[src/rtl/ooo_pkg.sv]
// rtl/ooo_pkg.sv - shared out-of-order core types and widths
package ooo_pkg;

  localparam int INST_ID_W    = 6;
  localparam int FU_COUNT_DEF = 4;

  typedef logic [INST_ID_W-1:0] inst_id_t;

  // Width of an FU index; never below one bit so single-FU builds still have a port
  function automatic int fuc_bits(input int n);
    return (n > 1) ? $clog2(n) : 1;
  endfunction

  localparam int FUC_BITS = fuc_bits(FU_COUNT_DEF);

endpackage

[src/rtl/completion_fifo.sv]
// rtl/completion_fifo.sv - per-FU completion FIFO with push/pop/full/empty/count
module completion_fifo #(
  parameter int DEPTH = 4,
  parameter int WIDTH = 6
) (
  input  logic                   i_clk,
  input  logic                   i_rst_n,
  input  logic                   i_push,
  input  logic [WIDTH-1:0]       i_push_data,
  input  logic                   i_pop,
  output logic [WIDTH-1:0]       o_pop_data,
  output logic                   o_full,
  output logic                   o_empty,
  output logic [$clog2(DEPTH):0] o_count
);

  localparam int PW = $clog2(DEPTH);
  localparam int CW = PW + 1;

  logic [WIDTH-1:0] r_mem [DEPTH];
  logic [PW-1:0]    r_head;
  logic [PW-1:0]    r_tail;
  logic [CW-1:0]    r_count;
  logic             w_do_pop;
  logic             w_do_push;

  assign o_full     = (r_count == CW'(DEPTH));
  assign o_empty    = (r_count == '0);
  assign o_count    = r_count;
  assign o_pop_data = r_mem[r_head];

  // A full FIFO still accepts a push when its head leaves in the same cycle
  assign w_do_pop  = i_pop & ~o_empty;
  assign w_do_push = i_push & (~o_full | w_do_pop);

  // Pointer and occupancy update; pointers wrap naturally since DEPTH is a power of two
  always_ff @(posedge i_clk or negedge i_rst_n) begin
    if (!i_rst_n) begin
      r_head  <= '0;
      r_tail  <= '0;
      r_count <= '0;
    end else begin
      if (w_do_push) r_tail <= r_tail + PW'(1);
      if (w_do_pop)  r_head <= r_head + PW'(1);
      case ({w_do_push, w_do_pop})
        2'b10:   r_count <= r_count + CW'(1);
        2'b01:   r_count <= r_count - CW'(1);
        default: r_count <= r_count;
      endcase
    end
  end

  // Storage write; when full, tail equals head and the old head is read before it is overwritten
  always_ff @(posedge i_clk) begin
    if (w_do_push) r_mem[r_tail] <= i_push_data;
  end

endmodule

[src/rtl/fu_completion_arbiter.sv]
// rtl/fu_completion_arbiter.sv - round-robin merge of FU completions onto the ROB port; FU_COMPLETION_PERF_EN adds per-FU counters
module fu_completion_arbiter
  import ooo_pkg::*;
#(
  parameter int INST_ID_BITS = INST_ID_W,
  parameter int FU_COUNT     = FU_COUNT_DEF,
  parameter int FIFO_DEPTH   = 4
) (
  input  logic                                   clk,
  input  logic                                   rst,
  input  logic [FU_COUNT-1:0]                    fu_out_valid,
  input  logic [FU_COUNT-1:0][INST_ID_BITS-1:0]  fu_out_inst_id,
  output logic [FU_COUNT-1:0]                    fu_stall,
  output logic                                   rob_complete_valid,
  output logic [INST_ID_BITS-1:0]                rob_complete_inst_id,
  output logic [fuc_bits(FU_COUNT)-1:0]          rob_complete_fu,
  input  logic                                   rob_complete_ready,
  output logic                                   overflow_err
`ifdef FU_COMPLETION_PERF_EN
  , output logic [FU_COUNT-1:0][31:0]            perf_complete_count
`endif
);

  localparam int FB  = fuc_bits(FU_COUNT);
  localparam int FB1 = FB + 1;
  localparam int CW  = $clog2(FIFO_DEPTH) + 1;
  localparam logic [FB:0] FU_N = FB1'(FU_COUNT);

  logic [FU_COUNT-1:0]     w_empty;
  logic [FU_COUNT-1:0]     w_full;
  logic [FU_COUNT-1:0]     w_pop;
  logic [FU_COUNT-1:0]     w_drop;
  logic [FU_COUNT-1:0]     w_rot;
  logic [INST_ID_BITS-1:0] w_head [FU_COUNT];
  logic [CW-1:0]           w_count [FU_COUNT];
  logic                    w_load;
  logic                    w_found;
  logic [FB-1:0]           w_off;
  logic [FB-1:0]           w_grant;
  logic [FB-1:0]           w_rr_next;
  logic [FB:0]             w_sum;
  logic [FB:0]             w_inc;

  logic                    r_valid;
  logic [INST_ID_BITS-1:0] r_id;
  logic [FB-1:0]           r_fu;
  logic [FB-1:0]           r_rr;
  logic                    r_ovf;

  for (genvar g = 0; g < FU_COUNT; g++) begin : g_fu
    completion_fifo #(
      .DEPTH (FIFO_DEPTH),
      .WIDTH (INST_ID_BITS)
    ) u_fifo (
      .i_clk       (clk),
      .i_rst_n     (rst),
      .i_push      (fu_out_valid[g]),
      .i_push_data (fu_out_inst_id[g]),
      .i_pop       (w_pop[g]),
      .o_pop_data  (w_head[g]),
      .o_full      (w_full[g]),
      .o_empty     (w_empty[g]),
      .o_count     (w_count[g])
    );

    // Stall one entry early so a completion already in flight still has a slot
    assign fu_stall[g] = (w_count[g] >= CW'(FIFO_DEPTH - 1));
    assign w_pop[g]    = w_load & w_found & (w_grant == FB'(g));
  end

  assign w_load = ~r_valid | rob_complete_ready;
  assign w_drop = fu_out_valid & w_full & ~w_pop;

  // Rotate occupancy so bit 0 is the FU the round-robin pointer names
  always_comb begin
    w_rot = FU_COUNT'({~w_empty, ~w_empty} >> r_rr);
  end

  // Lowest occupied slot in rotated order is the winner
  always_comb begin
    w_found = 1'b0;
    w_off   = '0;
    for (int k = FU_COUNT - 1; k >= 0; k--) begin
      if (w_rot[k]) begin
        w_found = 1'b1;
        w_off   = FB'(k);
      end
    end
  end

  // Map the rotated offset back to an FU index and pick the pointer after it
  always_comb begin
    w_sum     = {1'b0, r_rr} + {1'b0, w_off};
    w_grant   = (w_sum >= FU_N) ? FB'(w_sum - FU_N) : FB'(w_sum);
    w_inc     = {1'b0, w_grant} + FB1'(1);
    w_rr_next = (w_inc >= FU_N) ? FB'(w_inc - FU_N) : FB'(w_inc);
  end

  // Output register, round-robin pointer and sticky drop flag
  always_ff @(posedge clk or negedge rst) begin
    if (!rst) begin
      r_valid <= 1'b0;
      r_id    <= '0;
      r_fu    <= '0;
      r_rr    <= '0;
      r_ovf   <= 1'b0;
    end else begin
      if (w_load) begin
        r_valid <= w_found;
        if (w_found) begin
          r_id <= w_head[w_grant];
          r_fu <= w_grant;
          r_rr <= w_rr_next;
        end
      end
      if (|w_drop) r_ovf <= 1'b1;
    end
  end

  assign rob_complete_valid   = r_valid;
  assign rob_complete_inst_id = r_id;
  assign rob_complete_fu      = r_fu;
  assign overflow_err         = r_ovf;

`ifdef FU_COMPLETION_PERF_EN
  logic [FU_COUNT-1:0][31:0] r_perf;

  // Count accepted completions per source FU; wraps at 2^32
  always_ff @(posedge clk or negedge rst) begin
    if (!rst) begin
      r_perf <= '0;
    end else if (r_valid && rob_complete_ready) begin
      r_perf[r_fu] <= r_perf[r_fu] + 32'd1;
    end
  end

  assign perf_complete_count = r_perf;
`endif

endmodule

[config.mk]
export PLATFORM = asap7
export DESIGN_NAME = fu_completion_arbiter
export DESIGN_NICKNAME = d
export VERILOG_FILES = /design/src/rtl/ooo_pkg.sv /design/src/rtl/completion_fifo.sv /design/src/rtl/fu_completion_arbiter.sv
export SDC_FILE = /design/constraint.sdc
export NUM_CORES = 1
export LEC_CHECK = 0
export ABC_CLOCK_PERIOD_IN_PS = 280
export BUFFER_PORTS_ARGS = -buffer_cell BUFx2_ASAP7_75t_R
export CORE_ASPECT_RATIO = 1.1
export CORE_MARGIN = 1
export CORE_UTILIZATION = 47
export CORNER = BC
export CTS_CLUSTER_DIAMETER = 25
export DETAILED_ROUTE_END_ITERATION = 6
export PLACE_DENSITY_LB_ADDON = 0.12
export SYNTH_ARGS = -nofsm -noshare
export SYNTH_HDL_FRONTEND = slang
export SYNTH_SLANG_ARGS = --single-unit
[constraint.sdc]
# times in ps, capacitances in fF
create_clock -name clk -period 280 [get_ports clk]
set_input_delay 42 -clock clk [delete_from_list [all_inputs] [get_ports clk]]
set_output_delay 42 -clock clk [all_outputs]
set_load 1 [all_outputs]
==> impl_metrics.env <==
export IMPL_dr_pass1_iters=4
export IMPL_power_density_nw_per_um2=43300
export IMPL_ys_flop_type="DFFHQNx1"
export IMPL_status="finished, violations left"
export IMPL_syn_to_final_growth_pct=9.82
export IMPL_vias=8956
export IMPL_io_pins=45
export IMPL_cts_sinks=136
export IMPL_synth_distinct_cells=42
export IMPL_swShare_pct=38.6
export IMPL_final_cell_mix="104 x AO21x1, 98 x INVx1, 96 x DFFHQNx1, 71 x OA211x2, 69 x NOR2x1"
export IMPL_cp_start_kind="flop"
export IMPL_fin_crit_sh_pct=96.3
export IMPL_grt_use_m3_pct=18.7
export IMPL_netlist_area_sq_um=129
export IMPL_hold_path_class="in2async"
export IMPL_drive_above_1_share_pct=38.8
export IMPL_maxCapViolations=0
export IMPL_layout_commonest_cell="AO21x1"
export IMPL_initial_core_util_pct=47.4
export IMPL_routed_via_density=7.60
export IMPL_syn_avg_cell_area_sq_um=0.133
export IMPL_antenna_left=0
export IMPL_share_comb_of_total_power_pct=57.1
export IMPL_wire_per_inst_microns=2.31
export IMPL_finalHoldViolations=1
export IMPL_tns_ps=0
export IMPL_period_minus_slack_ps=270
export IMPL_use_m2_pct=22.8
export IMPL_clockPowerShare_pct=15.3
export IMPL_place_detailed_hpwl_mm=1.93
export IMPL_required_ps=333
export IMPL_r2r_slack_ps=10
export IMPL_ys_seq_area_share_pct=33.4
export IMPL_core_area_sq_um=272
export IMPL_ys_ff_latch=136
export IMPL_drt_total_wl_mm=2.73
export IMPL_multi_input_area_sq_um=74.3
export IMPL_p_seq_share_pct=27.6
export IMPL_die_area_sq_um=345
export IMPL_grt_pass1_vias=8028
export IMPL_grtUsageTotal_pct=9.46
export IMPL_n_fill_cell=1462
export IMPL_overflow=0
export IMPL_power_switching_uw=2370
export IMPL_clk_pin_slew_ps=13
export IMPL_cts_htree_levels=4
export IMPL_regArea_sq_um=43.2
export IMPL_clock_latency_ps=63
export IMPL_intPower_uw=3770
export IMPL_cts_buffer_depth=2
export IMPL_cts_buffers=17
export IMPL_failed_checks="hold timing"
export IMPL_path_max_fanout=29
export IMPL_cp_arrival_ps=323
export IMPL_m4_usage_pct=2.30
export IMPL_antennaDiodeCount=0
export IMPL_grt_max_degree=41
export IMPL_rows=64
export IMPL_grt_busiest_layer="M2"
export IMPL_finalSetupViolCount=0
export IMPL_worstSetupEndpointType="flop"
export IMPL_rsz0062_at_grt="no"
export IMPL_cts_tree="built"
export IMPL_reg2reg_from="g_fu[3].u_fifo.o_count[1]"
export IMPL_drv_slew=0
export IMPL_async_flop_share_pct=29.4
export IMPL_ir_drop_uv=11200
export IMPL_r2r_cells=7
export IMPL_ys_warn_count=1
export IMPL_routabilityCongestion=0.559
export IMPL_die_width_microns=17.8
export IMPL_hold_slack_ps=-2.04
export IMPL_crit_type="reg2reg"
export IMPL_drt_iter0_drc=237
export IMPL_die_h_microns=19.4
export IMPL_max_slew_margin_pct=52.8
export IMPL_port_buffers=44
export IMPL_drc=0
export IMPL_grt_pass1_wl_mm=4.23
export IMPL_p_leak_uw=0.0785
export IMPL_nNetsFinal=1069
export IMPL_worst_r2r_endpoint="g_fu[0].u_fifo.r_mem[2][1]"
export IMPL_tightestPinTransition_ps=151
export IMPL_syn_inst=971
export IMPL_clock_root_buffer="BUFx4"
export IMPL_clock_fmax_mhz=3710
export IMPL_skew_ps=3.48
-- registers in the layout, indices dropped and copies added (netlist names) --
name                  cells
rob_complete_inst_id      6
g_fu.u_fifo.r_mem        96
overflow_err              1
r_rr                      2
g_fu.u_fifo.o_count      12
g_fu.u_fifo.r_tail        8
rob_complete_valid        1
g_fu.u_fifo.r_head        8
rob_complete_fu           2
-- routing by layer --
layer / vias to the layer above / wire [microns]
M5: 0 / 56
M1: 3547 / -
M6: 0 / 0
M2: 4989 / 1120
M4: 47 / 198
M7: - / 0
M3: 373 / 1350
-- Yosys cell counts, types with 3 or more instances --
cell type,instances,area share [%]
AO32x1,7,0.63
AND5x1,7,0.63
OAI21x1,10,0.90
AND4x2,3,0.27
BUFx2,64,3.6
AO221x1,3,0.34
NAND2x1,57,3.9
AO211x2,13,2.3
DFFHQNx1,96,22
AOI21x1,9,0.81
OA222x2,6,0.81
OR2x2,6,0.41
INVx1,98,3.3
BUFx3,15,1.0
OR5x1,3,0.27
OA21x2,45,3.6
OA211x2,71,6.4
NAND3x1,3,0.37
AND2x2,37,2.5
OR4x1,17,1.3
AO21x1,104,7.0
AND3x1,37,2.5
AOI211x1,15,2.0
DFFASRHQNx1,40,12
BUFx6f,8,0.90
NOR2x1,69,4.7
OR3x1,13,0.88
XNOR2x2,14,1.7
OA31x2,50,8.5
AND4x1,12,0.95
AND5x2,3,0.68
AO21x2,23,1.8
-- layout make-up --
type / instances / share of cell area [%]
clock buffer: 27 / 4.22
clock inverter: 5 / 0.308
inverter: 98 / 3.02
multi-input combinational: 647 / 52.4
sequential: 136 / 30.4
tap: 128 / 2.63
tie: 40 / 1.23
timing repair buffer: 98 / 5.77
-- kinds of logic after synthesis --
group                     after synthesis  synth area share (%)
AOI/OAI and AO/OA                     363                  36.1
and+or+nand+nor                       269                  19.5
buffers and inverters                 187                  9.03
DFF                                   136                  33.4
xor gates and xnor gates               15                  1.87
other                                   1                0.0339
-- metrics by stage --
stage / instance area [sq um] / utilization, % / power (uW) / setup slack [ps] / std cells
floorplan: 131 / - / 4850 / 23.6 / 1010
global placement: 134 / 49.3 / 5170 / 9.11 / 1132
detailed placement: 134 / 49.3 / 5180 / 8.39 / 1132
CTS: 141 / 51.8 / 6120 / 2.23 / 1171
global route: 142 / 52.1 / 6330 / 4.31 / 1179
finish: 142 / 52.1 / 6140 / 10.3 / 1179
-- critical path, cell delays in order, from the launching register on --
cell and delay (ps):
DFFASRHQNx1 55, NAND2x1 19, OR5x1 44, OA21x2 32
OA21x2 23, BUFx6f 20, AOI21x1 28, OA21x2 22
-- timing repair --
item                                    CTS  global route
setup buffers                             0             8
endpoints found under the hold margin    25             0
resized for setup                         0             0
endpoints found under the setup margin    0            13
hold buffers                              7             0
-- power by group through the flow --
stage          Combinational [uW]  Clock, uW  Sequential [uW]
2_1_floorplan                3200          0             1650
3_3_place_gp                 3450          0             1720
3_5_place_dp                 3460          0             1720
4_1_cts                      3470        946             1700
5_1_grt                      3650        968             1720
6_report                     3500        939             1700
-- worst max-delay path by stage --
| stage | start | to | slack, ps | depth (start not counted) |
|---|---|---|---|---|
| finish | g_fu[3].u_fifo.o_count[1] | g_fu[0].u_fifo.r_mem[2][1] | 10 | 7 |
| floorplan | g_fu[3].u_fifo.o_count[1] | g_fu[2].u_fifo.r_mem[2][0] | 24 | 10 |
| global route | g_fu[1].u_fifo.o_count[0] | g_fu[0].u_fifo.r_mem[2][3] | 4 | 7 |
| global placement | g_fu[3].u_fifo.o_count[2] | g_fu[2].u_fifo.r_tail[1] | 9 | 7 |
| detailed placement | g_fu[3].u_fifo.o_count[2] | g_fu[2].u_fifo.r_tail[1] | 8 | 7 |
| CTS | g_fu[3].u_fifo.o_count[2] | g_fu[2].u_fifo.r_tail[1] | 2 | 7 |
(Power assumes the default switching activity.)
